### config.mk
export PLATFORM = asap7
export DESIGN_NAME = pc_nzp_simt_flat
export DESIGN_NICKNAME = d
export VERILOG_FILES = /design/src/rtl/pc_nzp_pkg.sv /design/src/rtl/pc_nzp_simt_if.sv /design/src/rtl/pc_nzp_simt_stack.sv /design/src/rtl/pc_nzp_simt.sv /design/src/flat_wrapper.sv
export SDC_FILE = /design/constraint.sdc
export NUM_CORES = 1
export LEC_CHECK = 0
export ABC_AREA = 1
export BUFFER_PORTS_ARGS = -buffer_cell BUFx2_ASAP7_75t_R
export CORE_MARGIN = 1
export CORE_UTILIZATION = 44
export CORNER = BC
export CTS_CLUSTER_SIZE = 28
export DETAILED_ROUTE_END_ITERATION = 8
export PLACE_DENSITY = 0.81
export SLEW_MARGIN = 20
export SYNTH_ARGS = -nofsm -noshare
export SYNTH_HDL_FRONTEND = slang
export SYNTH_SLANG_ARGS = --single-unit
### constraint.sdc
# times in ps, capacitances in fF
create_clock -name clk -period 210 [get_ports clk]
set_clock_uncertainty 5 [all_clocks]
set_input_delay 10.5 -clock clk [delete_from_list [all_inputs] [get_ports clk]]
set_output_delay 10.5 -clock clk [all_outputs]
set_load 2 [all_outputs]
### src/rtl/pc_nzp_pkg.sv
// Shared constants and the reconvergence-stack entry layout for the SIMT PC/NZP unit.
package pc_nzp_pkg;

  localparam logic [2:0] CORE_STATE_EXECUTE = 3'b101;
  localparam logic [2:0] CORE_STATE_UPDATE  = 3'b110;

  localparam int unsigned NZP_N = 2;
  localparam int unsigned NZP_Z = 1;
  localparam int unsigned NZP_P = 0;
  localparam int unsigned NZP_W = 3;

  localparam int unsigned DEF_PC_WIDTH = 8;
  localparam int unsigned DEF_THREADS  = 4;

  // Entry layout at default widths; the top builds the same layout at its own widths.
  typedef struct packed {
    logic [DEF_PC_WIDTH-1:0] reconv;
    logic [DEF_PC_WIDTH-1:0] alt_pc;
    logic [DEF_THREADS-1:0]  alt_mask;
    logic [DEF_THREADS-1:0]  saved_mask;
    logic                    phase;
  } simt_entry_t;

endpackage

### src/rtl/pc_nzp_simt_if.sv
// Control/result bundle between the scheduler side and the SIMT PC/NZP unit.
interface pc_nzp_simt_if
  import pc_nzp_pkg::*;
#(
  parameter int unsigned PC_WIDTH    = 8,
  parameter int unsigned DATA_WIDTH  = 8,
  parameter int unsigned THREADS     = 4,
  parameter int unsigned STACK_DEPTH = 4
) ();

  localparam int unsigned DEPTH_W = $clog2(STACK_DEPTH + 1);

  logic                          enable;
  logic [2:0]                    core_state;
  logic [PC_WIDTH-1:0]           current_pc;
  logic [THREADS*DATA_WIDTH-1:0] alu_out;
  logic [PC_WIDTH-1:0]           imm8;
  logic [PC_WIDTH-1:0]           reconv_pc;
  logic [2:0]                    decoded_nzp;
  logic                          nzp_write_enable;
  logic                          next_pc_mux;

  logic [PC_WIDTH-1:0]           next_pc;
  logic [THREADS-1:0]            active_mask;
  logic [THREADS*NZP_W-1:0]      nzp_flags;
  logic [DEPTH_W-1:0]            stack_depth;
  logic                          stack_overflow;

  modport master (
    output enable, core_state, current_pc, alu_out, imm8, reconv_pc,
           decoded_nzp, nzp_write_enable, next_pc_mux,
    input  next_pc, active_mask, nzp_flags, stack_depth, stack_overflow
  );

  modport slave (
    input  enable, core_state, current_pc, alu_out, imm8, reconv_pc,
           decoded_nzp, nzp_write_enable, next_pc_mux,
    output next_pc, active_mask, nzp_flags, stack_depth, stack_overflow
  );

endinterface

### src/rtl/pc_nzp_simt_stack.sv
// Reconvergence LIFO: push, pop or rewrite of the top entry, at most one per cycle.
module simt_stack
  import pc_nzp_pkg::*;
#(
  parameter int unsigned DEPTH   = 4,
  parameter int unsigned DEPTH_W = $clog2(DEPTH + 1),
  parameter type         entry_t = simt_entry_t
) (
  input  logic               clk,
  input  logic               reset,
  input  logic               push,
  input  logic               pop,
  input  logic               upd,
  input  entry_t             push_data,
  input  entry_t             upd_data,
  output entry_t             top,
  output logic               full,
  output logic               empty,
  output logic [DEPTH_W-1:0] depth
);

  localparam int unsigned IDX_W = (DEPTH > 1) ? $clog2(DEPTH) : 1;

  entry_t             mem_q [DEPTH];
  entry_t             mem_d [DEPTH];
  logic [DEPTH_W-1:0] depth_q, depth_d;
  logic [IDX_W-1:0]   top_idx, wr_idx;

  assign top_idx = IDX_W'(depth_q - DEPTH_W'(1));
  assign wr_idx  = IDX_W'(depth_q);
  assign empty   = (depth_q == '0);
  assign full    = (depth_q == DEPTH_W'(DEPTH));
  assign depth   = depth_q;
  assign top     = empty ? entry_t'('0) : mem_q[top_idx];

  // Full/empty guards keep depth inside [0, DEPTH] whatever the caller asks for.
  always_comb begin
    mem_d   = mem_q;
    depth_d = depth_q;
    if (push && !full) begin
      mem_d[wr_idx] = push_data;
      depth_d       = depth_q + DEPTH_W'(1);
    end else if (pop && !empty) begin
      depth_d = depth_q - DEPTH_W'(1);
    end else if (upd && !empty) begin
      mem_d[top_idx] = upd_data;
    end
  end

  always_ff @(posedge clk) begin
    if (reset) begin
      depth_q <= '0;
      mem_q   <= '{default: '0};
    end else begin
      depth_q <= depth_d;
      mem_q   <= mem_d;
    end
  end

endmodule

### src/rtl/pc_nzp_simt.sv
// Per-block PC and per-thread NZP unit; branch divergence and the reconvergence
// stack exist only when PC_NZP_SIMT_DIVERGENCE_EN is defined (uniform branches otherwise).
module pc_nzp_simt
  import pc_nzp_pkg::*;
#(
  parameter int unsigned PC_WIDTH    = 8,
  parameter int unsigned DATA_WIDTH  = 8,
  parameter int unsigned THREADS     = 4,
  parameter int unsigned STACK_DEPTH = 4
) (
  input  logic         clk,
  input  logic         reset,
  pc_nzp_simt_if.slave bus
);

  localparam int unsigned DEPTH_W = $clog2(STACK_DEPTH + 1);

  logic [PC_WIDTH-1:0]             next_pc_q, next_pc_d;
  logic [THREADS-1:0]              active_mask_q, active_mask_d;
  logic [THREADS-1:0][NZP_W-1:0]   nzp_q, nzp_d;
  logic [PC_WIDTH-1:0]             seq_pc, cand;
  logic [THREADS-1:0]              taken;
  logic                            is_exec, is_update;

  assign is_exec   = bus.enable && (bus.core_state == CORE_STATE_EXECUTE);
  assign is_update = bus.enable && (bus.core_state == CORE_STATE_UPDATE) && bus.nzp_write_enable;
  assign seq_pc    = bus.current_pc + PC_WIDTH'(1);

  always_comb begin
    taken = '0;
    for (int t = 0; t < THREADS; t++) begin
      taken[t] = active_mask_q[t] & (|(nzp_q[t] & bus.decoded_nzp));
    end
  end

  // Only active threads latch their CMP result.
  always_comb begin
    nzp_d = nzp_q;
    if (is_update) begin
      for (int t = 0; t < THREADS; t++) begin
        if (active_mask_q[t]) nzp_d[t] = bus.alu_out[t*DATA_WIDTH +: NZP_W];
      end
    end
  end

`ifdef PC_NZP_SIMT_DIVERGENCE_EN
  typedef struct packed {
    logic [PC_WIDTH-1:0] reconv;
    logic [PC_WIDTH-1:0] alt_pc;
    logic [THREADS-1:0]  alt_mask;
    logic [THREADS-1:0]  saved_mask;
    logic                phase;
  } entry_t;

  entry_t             push_data, upd_data, top;
  logic               push, pop, upd, full, empty, diverge;
  logic [DEPTH_W-1:0] depth;
  logic               stack_overflow_q, stack_overflow_d;

  simt_stack #(
    .DEPTH   (STACK_DEPTH),
    .DEPTH_W (DEPTH_W),
    .entry_t (entry_t)
  ) u_stack (
    .clk       (clk),
    .reset     (reset),
    .push      (push),
    .pop       (pop),
    .upd       (upd),
    .push_data (push_data),
    .upd_data  (upd_data),
    .top       (top),
    .full      (full),
    .empty     (empty),
    .depth     (depth)
  );

  // Branch resolution; a split with no room left is forced down the taken path.
  always_comb begin
    cand             = seq_pc;
    diverge          = 1'b0;
    stack_overflow_d = stack_overflow_q;
    if (is_exec && bus.next_pc_mux && (taken != '0)) begin
      if (taken == active_mask_q) begin
        cand = bus.imm8;
      end else if (!full) begin
        diverge = 1'b1;
      end else begin
        cand             = bus.imm8;
        stack_overflow_d = 1'b1;
      end
    end
  end

  // Divergence pushes; otherwise hitting the top reconv PC runs the alternate path, then pops.
  always_comb begin
    next_pc_d           = next_pc_q;
    active_mask_d       = active_mask_q;
    push                = 1'b0;
    pop                 = 1'b0;
    upd                 = 1'b0;
    push_data.reconv    = bus.reconv_pc;
    push_data.alt_pc    = seq_pc;
    push_data.alt_mask  = active_mask_q & ~taken;
    push_data.saved_mask = active_mask_q;
    push_data.phase     = 1'b0;
    upd_data            = top;
    upd_data.phase      = 1'b1;
    if (is_exec) begin
      if (diverge) begin
        push          = 1'b1;
        active_mask_d = taken;
        next_pc_d     = bus.imm8;
      end else if (!empty && (cand == top.reconv)) begin
        if (!top.phase) begin
          upd           = 1'b1;
          next_pc_d     = top.alt_pc;
          active_mask_d = top.alt_mask;
        end else begin
          pop           = 1'b1;
          next_pc_d     = top.reconv;
          active_mask_d = top.saved_mask;
        end
      end else begin
        next_pc_d = cand;
      end
    end
  end

  always_ff @(posedge clk) begin
    if (reset) stack_overflow_q <= 1'b0;
    else       stack_overflow_q <= stack_overflow_d;
  end

  assign bus.stack_depth    = depth;
  assign bus.stack_overflow = stack_overflow_q;
`else
  // Uniform branch: any taken active thread redirects the whole block.
  always_comb begin
    cand          = seq_pc;
    next_pc_d     = next_pc_q;
    active_mask_d = active_mask_q;
    if (is_exec) begin
      if (bus.next_pc_mux && (|taken)) cand = bus.imm8;
      next_pc_d = cand;
    end
  end

  assign bus.stack_depth    = DEPTH_W'(0);
  assign bus.stack_overflow = 1'b0;
`endif

  always_ff @(posedge clk) begin
    if (reset) begin
      next_pc_q     <= '0;
      active_mask_q <= '1;
      nzp_q         <= '0;
    end else begin
      next_pc_q     <= next_pc_d;
      active_mask_q <= active_mask_d;
      nzp_q         <= nzp_d;
    end
  end

  assign bus.next_pc     = next_pc_q;
  assign bus.active_mask = active_mask_q;
  assign bus.nzp_flags   = nzp_q;

endmodule

### src/flat_wrapper.sv
// flat-port wrapper written by rule: the top's interface ports become plain ports
module pc_nzp_simt_flat import pc_nzp_pkg::*;
#(
  parameter int unsigned PC_WIDTH    = 8,
  parameter int unsigned DATA_WIDTH  = 8,
  parameter int unsigned THREADS     = 4,
  parameter int unsigned STACK_DEPTH = 4
)
  (clk, reset, bus_enable, bus_core_state, bus_current_pc, bus_alu_out, bus_imm8, bus_reconv_pc, bus_decoded_nzp, bus_nzp_write_enable, bus_next_pc_mux, bus_next_pc, bus_active_mask, bus_nzp_flags, bus_stack_depth, bus_stack_overflow);
  pc_nzp_simt_if #(.PC_WIDTH(PC_WIDTH), .DATA_WIDTH(DATA_WIDTH), .THREADS(THREADS), .STACK_DEPTH(STACK_DEPTH)) bus_i ();
  input  logic clk;
  input  logic reset;
  input wire logic [$bits(bus_i.enable)-1:0] bus_enable;
  input wire logic [$bits(bus_i.core_state)-1:0] bus_core_state;
  input wire logic [$bits(bus_i.current_pc)-1:0] bus_current_pc;
  input wire logic [$bits(bus_i.alu_out)-1:0] bus_alu_out;
  input wire logic [$bits(bus_i.imm8)-1:0] bus_imm8;
  input wire logic [$bits(bus_i.reconv_pc)-1:0] bus_reconv_pc;
  input wire logic [$bits(bus_i.decoded_nzp)-1:0] bus_decoded_nzp;
  input wire logic [$bits(bus_i.nzp_write_enable)-1:0] bus_nzp_write_enable;
  input wire logic [$bits(bus_i.next_pc_mux)-1:0] bus_next_pc_mux;
  output wire logic [$bits(bus_i.next_pc)-1:0] bus_next_pc;
  output wire logic [$bits(bus_i.active_mask)-1:0] bus_active_mask;
  output wire logic [$bits(bus_i.nzp_flags)-1:0] bus_nzp_flags;
  output wire logic [$bits(bus_i.stack_depth)-1:0] bus_stack_depth;
  output wire logic [$bits(bus_i.stack_overflow)-1:0] bus_stack_overflow;
  assign bus_i.enable = bus_enable;
  assign bus_i.core_state = bus_core_state;
  assign bus_i.current_pc = bus_current_pc;
  assign bus_i.alu_out = bus_alu_out;
  assign bus_i.imm8 = bus_imm8;
  assign bus_i.reconv_pc = bus_reconv_pc;
  assign bus_i.decoded_nzp = bus_decoded_nzp;
  assign bus_i.nzp_write_enable = bus_nzp_write_enable;
  assign bus_i.next_pc_mux = bus_next_pc_mux;
  assign bus_next_pc = bus_i.next_pc;
  assign bus_active_mask = bus_i.active_mask;
  assign bus_nzp_flags = bus_i.nzp_flags;
  assign bus_stack_depth = bus_i.stack_depth;
  assign bus_stack_overflow = bus_i.stack_overflow;
  pc_nzp_simt #(.PC_WIDTH(PC_WIDTH), .DATA_WIDTH(DATA_WIDTH), .THREADS(THREADS), .STACK_DEPTH(STACK_DEPTH)) u_core (.clk(clk), .reset(reset), .bus(bus_i));
endmodule
=== Word level (Yosys, flattened, before mapping) ===
Index checks and enable logic that the tools add are counted.

* Bits in registers: 20
* Latch bits: 0
* Bits in writable memories: 0
* ROM bits: 0
* Input port bits: 67
* Output and inout port bits: 28
* Memories: 0

* $add $sub $neg: 1
* Multipliers: 0
* Divide/modulo/power cells: 0
* $lt $le $gt $ge: 0
* Equal/unequal tests: 2
* Shifts and indexed selects: 0
* Multiplexer cells: 1
* Bitwise logic cells: 4
* Reductions and logical operators: 5

{| class="wikitable"
|+ Operators with widths
! operator !! number
|-
| 3-bit bitwise AND || 4
|-
| 12-bit OR reduction || 1
|-
| 8-bit by 1-bit adder with 8-bit output (second input constant) || 1
|-
| 8-bit 2-to-1 mux || 1
|-
| 3-bit equality test (second input constant) || 2
|-
| 1-bit logical AND || 4
|}

=== Longest topological paths before layout ===
Gate-level depths: netlist (run 1).

* Depth in word-level cells: 4
* Gate-level depth with buffers: 7
* Gate-level depth less buffers: 7

=== Least setup slack after synthesis (run 1) ===
Ideal clock, no wire load.

* Kind: reg-to-reg
* Start: register u_core.nzp_q, in the netlist u_core.bus.nzp_flags[11]
* End: register u_core.next_pc_q[6], in the netlist u_core.bus.next_pc[6]
* Data arrival time: 134.8 ps
* Data required time: 190.0 ps
* Setup slack: 55.2 ps
* Cell stages (with the launch flop): 7
* Buffers on the path: 0
* Cells stage by stage: DFFHQNx1 -> AND2x4 -> AO21x2 -> INVx2 -> OAI21x1 -> OAI21x1 -> AOI21x1

* Word-level cells in the longest chain between the ends: 4

{| class="wikitable"
|+ Ends and longest elaborated chain
! what !! RTL line !! RTL
|-
| start, declared || pc_nzp_simt.sv:20 || <nowiki>logic [THREADS-1:0][NZP_W-1:0] nzp_q, nzp_d;</nowiki>
|-
| start signal, assigned || pc_nzp_simt.sv:161 || <nowiki>nzp_q <= nzp_d;</nowiki>
|-
| 3-bit bitwise AND || pc_nzp_simt.sv:32 || <nowiki>taken[t] = active_mask_q[t] & (|(nzp_q[t] & bus.decoded_nzp));</nowiki>
|-
| 12-bit OR reduction || pc_nzp_simt.sv:144 || <nowiki>if (bus.next_pc_mux && (|taken)) cand = bus.imm8;</nowiki>
|-
| 1-bit logical AND || pc_nzp_simt.sv:144 ||
|-
| 8-bit 2-to-1 mux || pc_nzp_simt.sv:144 ||
|-
| end signal, assigned || pc_nzp_simt.sv:159 || <nowiki>next_pc_q <= next_pc_d;</nowiki>
|-
| end, declared || pc_nzp_simt.sv:18 || <nowiki>logic [PC_WIDTH-1:0] next_pc_q, next_pc_d;</nowiki>
|}

Every way passes these cells.
A chain may end at the register's enable or synchronous reset.

=== Worst setup path after layout (run 1) ===
Ends and elaborated chain as after synthesis.

==> flow_metrics.env, run 1 <==
export IMPL_ys_flop_type="DFFHQNx1"
export IMPL_fp_row_count=24
export IMPL_cp_depth=7
export IMPL_io_pins=95
export IMPL_dpl_hpwl_um=288
export IMPL_synth_seq_cells=20
export IMPL_worstMarginPinSlew_ps=73.4
export IMPL_period_needed_ps=174
export IMPL_cts_tree="done"
export IMPL_die_w_um=8.58
export IMPL_cp_endpoint="u_core.bus.next_pc[6]$_SDFFE_PP0P_"
export IMPL_path_common_cell="OAI21x1"
export IMPL_mostFrequentLayoutCell="BUFx2"
export IMPL_ir_drop_mv=2.35
export IMPL_max_slew_margin_rel=0.771
export IMPL_slowest_stage="DFFHQNx1"
export IMPL_cts_sinks=20
export IMPL_num_antenna_cells=0
export IMPL_cts_hold_buffers=46
export IMPL_initial_core_util=0.450
export IMPL_wirelength_um=383
export IMPL_reg2reg_from="u_core.bus.nzp_flags[11]$_SDFFE_PP0P_"
export IMPL_yosysSeqAreaShare=0.306
export IMPL_drt_iter0_markers=14
export IMPL_setup_viol=0
export IMPL_crit_buf_inv=2
export IMPL_cts_buffers=3
export IMPL_dr_pass1_iters=2
export IMPL_syn_instance_count=161
export IMPL_drtAntennaViolNets=0
export IMPL_die_area_um2=73.6
export IMPL_fmax_ghz=5.75
export IMPL_portBuffers=58
export IMPL_syn_cell_area_um2=19.0
export IMPL_outcome="complete, no violations"
export IMPL_final_cell_mix="BUFx2, INVx1, AOI21x1, DFFHQNx1"
export IMPL_vias_per_cell=5.18
export IMPL_startpoint="u_core.bus.nzp_flags[11]$_SDFFE_PP0P_"
export IMPL_clock_latency_ps=35
export IMPL_slew_viol_final=0
export IMPL_die_height_um=8.58
export IMPL_crit_path_max_incr_delay_ps=48
export IMPL_clockRootBuffer="BUFx2"
export IMPL_drv_cap=0
export IMPL_grt_max_degree=25
export IMPL_cts_max_path_buffers=2
export IMPL_clk_pin_slew_ps=25
export IMPL_track_usage=0.0688
export IMPL_grt_pass1_wl_um=665
export IMPL_postSynthAreaPerCell_um2=0.118
export IMPL_hold_path_class="in -> reg"
export IMPL_finalHoldViolCount=0
export IMPL_syn_to_final_growth_pct=44.4
export IMPL_place_congestion=0.507
export IMPL_path_max_fanout=8
export IMPL_cp_top_family="compound AO/OA/AOI/OAI gates"
export IMPL_critPathKind="reg -> reg"
export IMPL_rrSetupSlack_ps=36
export IMPL_async_flop_share=0
export IMPL_crit_required_ps=235
export IMPL_yosys_warnings=1
export IMPL_drive_gt1_frac=0.464
export IMPL_power_leakage_nw=15.0
export IMPL_yosysTopAreaCell="DFFHQNx1"
export IMPL_post_route_period_util=0.828
export IMPL_reg2reg_to="u_core.bus.next_pc[6]$_SDFFE_PP0P_"
export IMPL_power_density_nw_per_um2=11500
export IMPL_grt_pass1_vias=1604
export IMPL_nets=329
export IMPL_rr_worst_depth=7
export IMPL_core_area_um2=42.3
export IMPL_cts_repair_resized=0
export IMPL_crit_path_start_kind="flip-flop"
export IMPL_rsz0062_at_grt="false"
export IMPL_synth_area_top_cells="DFFHQNx1, AOI21x1, AOI211x1"
export IMPL_critPathArrivalTime_ps=198
export IMPL_routedWlPerCell_um=1.24
export IMPL_fin_setup_tns_ps=0
export IMPL_synth_top_area_frac=0.306
export IMPL_cts_setup_buffers=0
export IMPL_dr_total_vias=1600
export IMPL_yosysUniqueCellTypes=23
export IMPL_path_cells="AND2x4 -> AO21x2 -> INVx2 -> OAI21x1 -> OAI21x1 -> AOI21x1 -> BUFx2"
export IMPL_utilization=0.649
export IMPL_grt_ovfl_total=0
export IMPL_endpoint_kind="flip-flop"
export IMPL_drc_errors=0
export IMPL_htree_levels=1
-- synthesized netlist by cell type, types with 2 or more instances --
| cell | instances |
|---|---|
| AOI21x1 | 20 |
| AO21x1 | 8 |
| BUFx6f | 2 |
| BUFx2 | 11 |
| AOI211x1 | 11 |
| NAND3x1 | 3 |
| XOR2x2 | 4 |
| DFFHQNx1 | 20 |
| INVx1 | 32 |
| OAI21x1 | 6 |
| NAND2x1 | 15 |
| NOR2x1 | 15 |
| AND2x2 | 3 |
| BUFx3 | 2 |
-- cells by family (layout without fill, tap and decap cells) --
kind of cell / after synthesis / count (layout) / share of synthesized area
AOI/OAI and AO/OA: 47 / 47 / 0.308
xor gates and xnor gates: 4 / 4 / 0.0337
buffers and inverters: 48 / 142 / 0.143
DFF: 20 / 20 / 0.306
other: 2 / 8 / 0.00459
and+or+nand+nor: 40 / 40 / 0.204
-- per-stage QoR --
step	total power, mW	cells	hold slack (ps)	instance area [um2]	setup slack, ps
final	0.315	309	0.689	27.5	36.1
after global routing	0.325	309	1.14	27.5	28.2
after CTS	0.317	309	0.0115	27.5	35.0
after detailed placement	0.226	259	22.6	23.8	45.9
after global placement	0.226	259	22.2	23.8	46.2
after floorplan	0.204	167	9.63	19.3	55.2
-- state kept, by name (all words and copies together) (netlist names) --
name,flops
u_core.bus.next_pc,8
u_core.bus.nzp_flags,12
-- layout make-up --
cell class / instances / area, um2
clock buffer: 4 / 0.335
fill: 233 / 14.8
inverter: 33 / 1.46
multi-input combinational: 91 / 10.4
sequential: 20 / 5.83
tap: 48 / 1.40
tie: 8 / 0.350
timing repair buffer: 105 / 7.73
-- where the power goes --
group	internal, mW	switching (mW)
combinational	0.0440	0.0422
sequential	0.148	0.00321
clock	0.0309	0.0466
-- worst reg2reg max path: stages (launching register included) --
cell and delay [ps]:
DFFHQNx1 48, AND2x4 18, AO21x2 18, INVx2 6
OAI21x1 32, OAI21x1 18, AOI21x1 11, BUFx2 14
-- how the worst min path moves through the flow --
stage                              start                                    end  depth (start not counted)
final                              reset   u_core.bus.nzp_flags[0]$_SDFFE_PP0P_                          2
after global routing               reset  u_core.bus.nzp_flags[11]$_SDFFE_PP0P_                          2
after CTS                          reset   u_core.bus.nzp_flags[1]$_SDFFE_PP0P_                          2
after detailed placement  bus_alu_out[8]   u_core.bus.nzp_flags[3]$_SDFFE_PP0P_                          3
after global placement    bus_alu_out[8]   u_core.bus.nzp_flags[3]$_SDFFE_PP0P_                          3
after floorplan           bus_alu_out[0]   u_core.bus.nzp_flags[0]$_SDFFE_PP0P_                          2
-- routing by layer --
metal	global-route usage	wire [um]
M2	0.149	153
M3	0.124	164
M5	0.0408	34
M6	0	0
M4	0.0230	31
M7	0	0
(Power assumes the default switching activity.)
==> inputs of run 2 (changes only) <==
Clock period 210 ps to 170 ps, I/O delays scaled along.
==> flow_metrics.env, run 2 (same netlist as run 1, synthesis figures left out) <==
export IMPL_drt_iter0_markers=18
export IMPL_cts_repair_resized=0
export IMPL_num_antenna_cells=0
export IMPL_worstMarginPinSlew_ps=71.1
export IMPL_reg2reg_from="u_core.bus.nzp_flags[1]$_SDFFE_PP0P_"
export IMPL_grt_pass1_wl_um=711
export IMPL_crit_path_start_kind="flip-flop"
export IMPL_initial_core_util=0.450
export IMPL_cts_tree="done"
export IMPL_final_cell_mix="BUFx2, INVx1, AOI21x1, DFFHQNx1"
export IMPL_nets=347
export IMPL_drc_errors=0
export IMPL_die_height_um=8.58
export IMPL_ir_drop_mv=3.59
export IMPL_cts_max_path_buffers=2
export IMPL_routedWlPerCell_um=1.28
export IMPL_power_leakage_nw=16.9
export IMPL_critPathKind="reg -> reg"
export IMPL_postPlaceCellArea_um2=24.3
export IMPL_outcome="complete, no violations"
export IMPL_slew_viol_final=0
export IMPL_wirelength_um=417
export IMPL_core_area_um2=42.3
export IMPL_drv_cap=0
export IMPL_die_area_um2=73.6
export IMPL_clockRootBuffer="BUFx2"
export IMPL_period_needed_ps=162
export IMPL_largest_reg_flops=12
export IMPL_io_pins=95
export IMPL_mostFrequentLayoutCell="BUFx2"
export IMPL_whs_path_depth=4
export IMPL_power_density_nw_per_um2=13700
export IMPL_portBuffers=58
export IMPL_endpoint_kind="flip-flop"
export IMPL_hold_path_class="in -> reg"
export IMPL_die_w_um=8.58
export IMPL_drtAntennaViolNets=0
export IMPL_dr_pass1_iters=4
export IMPL_startpoint="u_core.bus.nzp_flags[1]$_SDFFE_PP0P_"
export IMPL_path_max_fanout=8
export IMPL_critPathArrivalTime_ps=185
export IMPL_fillCellCount=248
export IMPL_grt_ovfl_total=0
export IMPL_crit_required_ps=193
export IMPL_max_slew_margin_rel=0.778
export IMPL_drive_gt1_frac=0.498
export IMPL_fin_ws_ps=8.14
export IMPL_clock_latency_ps=34
export IMPL_htree_levels=1
export IMPL_fmax_ghz=6.18
export IMPL_track_usage=0.0733
export IMPL_post_route_period_util=0.952
export IMPL_cts_buffers=3
export IMPL_dr_total_vias=1633
export IMPL_finalHoldViolCount=0
export IMPL_fin_area_um2=29.0
export IMPL_grt_pass1_vias=1728
export IMPL_dpl_hpwl_um=292
export IMPL_cts_sinks=20
export IMPL_setup_viol=0
export IMPL_grt_max_degree=21
export IMPL_multiInputGateArea_um2=10.4
export IMPL_clk_pin_slew_ps=26
export IMPL_place_ws_ps=18.2
export IMPL_hold_start="bus_current_pc[1]"
export IMPL_place_congestion=0.493
export IMPL_syn_to_final_growth_pct=52.3
export IMPL_seq_area_um2=5.83
export IMPL_rr_worst_depth=8
export IMPL_fp_row_count=24
export IMPL_vias_per_cell=4.99
[run 2: what timing repair did]
action | in CTS | in global routing
setup buffers | 0 | 4
setup endpoints to repair | 0 | 2
hold buffers | 55 | 0
hold endpoints to repair | 20 | 0
[run 2: final timing paths]
check	end	slack (ps)
setup / recovery	u_core.bus.next_pc[7]$_SDFFE_PP0P_	8
hold / removal	u_core.bus.next_pc[1]$_SDFFE_PP0P_	1
setup reg to reg	u_core.bus.next_pc[7]$_SDFFE_PP0P_	8
hold reg to reg	u_core.bus.next_pc[2]$_SDFFE_PP0P_	41
[run 2: metal layers]
layer / track usage / part of all wire / vias to the layer above / routed length, um
M7: 0 / 0 / - / 0
M3: 0.147 / 0.47 / 83 / 197
M2: 0.150 / 0.38 / 791 / 158
M4: 0.0236 / 0.072 / 33 / 30
M5: 0.0351 / 0.074 / 0 / 31
M6: 0 / 0 / 0 / 0
M1: - / - / 726 / -
[run 2: metrics by stage]
stage	setup TNS [ps]	total power, mW	hold slack, ps	instances	util
final	0	0.397	1.17	327	0.685
after global routing	-0.0715	0.410	0.421	327	0.685
after CTS	0	0.397	0.436	323	0.677
after detailed placement	0	0.284	20.5	264	0.574
after global placement	0	0.283	20.2	264	0.574
after floorplan	0	0.252	7.63	167	-
[run 2: final cells by class]
type | count | share of cell area
Timing Repair Buffer | 123 | 0.318
Tap cell | 48 | 0.0483
Inverter | 33 | 0.0503
Multi-Input combinational cell | 91 | 0.358
Clock buffer | 4 | 0.0116
Tie cell | 8 | 0.0121
Sequential cell | 20 | 0.201
[run 2: where the power goes]
group	internal [mW]	leakage, nW	switching, mW
logic	0.0598	13.4	0.0544
registers	0.183	3.29	0.00387
clock network	0.0382	0.217	0.0572
[run 2: critical path, cell delays in order (launching register included)]
cell and delay [ps]:
DFFHQNx1 47, NAND2x1 15, OAI21x1 11, AND2x2 18, AOI21x1 10, BUFx6f 17
AOI21x1 9, AOI21x1 9, BUFx2 13
==> inputs of run 3 (changes only) <==
Settings changed: BUFFER_PORTS_ARGS -buffer_cell BUFx2_ASAP7_75t_R to -buffer_cell BUFx4_ASAP7_75t_R.
==> flow_metrics.env, run 3 (same netlist as run 1, synthesis figures left out) <==
export IMPL_clock_latency_ps=34
export IMPL_htree_levels=1
export IMPL_cts_repair_resized=0
export IMPL_clk_pin_slew_ps=26
export IMPL_clockRootBuffer="BUFx2"
export IMPL_max_slew_margin_rel=0.818
export IMPL_cts_max_path_buffers=2
export IMPL_dr_total_vias=1657
export IMPL_track_usage=0.0732
export IMPL_path_cells="AND2x4 -> AO21x2 -> INVx2 -> OAI21x1 -> BUFx6f -> AOI21x1 -> AOI21x1 -> BUFx2"
export IMPL_largest_reg_flops=12
export IMPL_grt_pass1_vias=1683
export IMPL_path_max_fanout=8
export IMPL_place_congestion=0.505
export IMPL_final_cell_mix="BUFx4, BUFx2, INVx1, AOI21x1, DFFHQNx1"
export IMPL_initial_core_util=0.450
export IMPL_grt_max_degree=25
export IMPL_drv_cap=0
export IMPL_routedWlPerCell_um=1.29
export IMPL_outcome="complete, no violations"
export IMPL_cp_depth=8
export IMPL_io_pins=95
export IMPL_core_area_um2=42.3
export IMPL_die_area_um2=73.6
export IMPL_dr_pass1_iters=2
export IMPL_power_density_nw_per_um2=13600
export IMPL_period_needed_ps=163
export IMPL_cts_hold_buffers=54
export IMPL_slowest_stage="DFFHQNx1"
export IMPL_place_ws_ps=18.9
export IMPL_wirelength_um=413
export IMPL_drtAntennaViolNets=0
export IMPL_critPathKind="reg -> reg"
export IMPL_crit_path_start_kind="flip-flop"
export IMPL_ir_drop_mv=3.38
export IMPL_rsz0062_at_grt="false"
export IMPL_hold_path_class="in -> reg"
export IMPL_fillCellCount=225
export IMPL_whs_path_depth=3
export IMPL_mostFrequentLayoutCell="BUFx4"
export IMPL_crit_buf_inv=3
export IMPL_cp_top_family="flip-flops"
export IMPL_rr_worst_depth=8
export IMPL_portBuffers=58
export IMPL_post_route_period_util=0.961
export IMPL_syn_to_final_growth_pct=57.9
export IMPL_critPathArrivalTime_ps=186
export IMPL_drt_iter0_markers=4
export IMPL_cts_setup_buffers=0
export IMPL_cts_tree="done"
export IMPL_drive_gt1_frac=0.483
export IMPL_drc_errors=0
export IMPL_fin_setup_tns_ps=0
export IMPL_grt_pass1_wl_um=711
export IMPL_fp_row_count=24
export IMPL_num_antenna_cells=0
export IMPL_setup_viol=0
export IMPL_fmax_ghz=6.12
export IMPL_die_height_um=8.58
export IMPL_crit_required_ps=193
export IMPL_crit_path_max_incr_delay_ps=48
export IMPL_nets=339
export IMPL_path_common_cell="AOI21x1"
export IMPL_slew_viol_final=0
export IMPL_fin_ws_ps=6.58
export IMPL_cts_sinks=20
export IMPL_vias_per_cell=5.19
export IMPL_grt_ovfl_total=0
export IMPL_finalHoldViolCount=0
export IMPL_worstMarginPinSlew_ps=58.1
export IMPL_cts_buffers=3
export IMPL_endpoint_kind="flip-flop"
export IMPL_dpl_hpwl_um=292
export IMPL_power_leakage_nw=17.9
export IMPL_die_w_um=8.58
-- run 3: per-layer routing --
metal  global-route usage  share of wire  vias to the layer above  routed length [um]
M1                      -              -                      710                   -
M2                  0.146           0.38                      820                 155
M3                  0.147           0.47                       87                 196
M4                 0.0263          0.077                       38                  32
M5                 0.0374          0.073                        2                  30
M6                      0              0                        0                   0
M7                      0              0                        -                   0
-- run 3: tightest hold or removal path: cells and delay by family --
kind | cells | cell delay, ps
AO/OA/AOI/OAI | 2 | 20
buffers and inverters | 1 | 25
-- run 3: area by class of cell --
| cell class | instances | area, um2 | share of cell area |
|---|---|---|---|
| Clock buffer | 4 | 0.335 | 0.0112 |
| Inverter | 33 | 1.46 | 0.0485 |
| Multi-Input combinational cell | 91 | 10.4 | 0.346 |
| Sequential cell | 20 | 5.83 | 0.194 |
| Tap cell | 48 | 1.40 | 0.0466 |
| Tie cell | 8 | 0.350 | 0.0116 |
| Timing Repair Buffer | 115 | 10.3 | 0.342 |
-- run 3: final timing paths --
path	startpoint	end	slack, ps
max reg2reg	u_core.bus.nzp_flags[11]$_SDFFE_PP0P_	u_core.bus.next_pc[0]$_SDFFE_PP0P_	7
min	reset	u_core.bus.next_pc[3]$_SDFFE_PP0P_	3
max	u_core.bus.nzp_flags[11]$_SDFFE_PP0P_	u_core.bus.next_pc[0]$_SDFFE_PP0P_	7
min reg2reg	u_core.bus.next_pc[3]$_SDFFE_PP0P_	u_core.bus.next_pc[3]$_SDFFE_PP0P_	41
-- run 3: stage by stage --
step	power, mW	area (um2)	utilization	hold slack [ps]	instances
finish	0.409	30.1	0.710	2.84	319
detailed placement	0.298	25.8	0.609	25.7	261
global placement	0.298	25.8	0.609	25.4	261
global route	0.423	30.1	0.710	1.68	319
CTS	0.413	30.1	0.710	1.26	319
floorplan	0.252	19.3	-	7.63	167
-- run 3: report_power, final --
part	internal [mW]	leakage, nW	switching, mW
clock network	0.0382	0.217	0.0571
registers	0.183	3.29	0.00404
logic	0.0731	14.4	0.0538
total	0.295	17.9	0.115
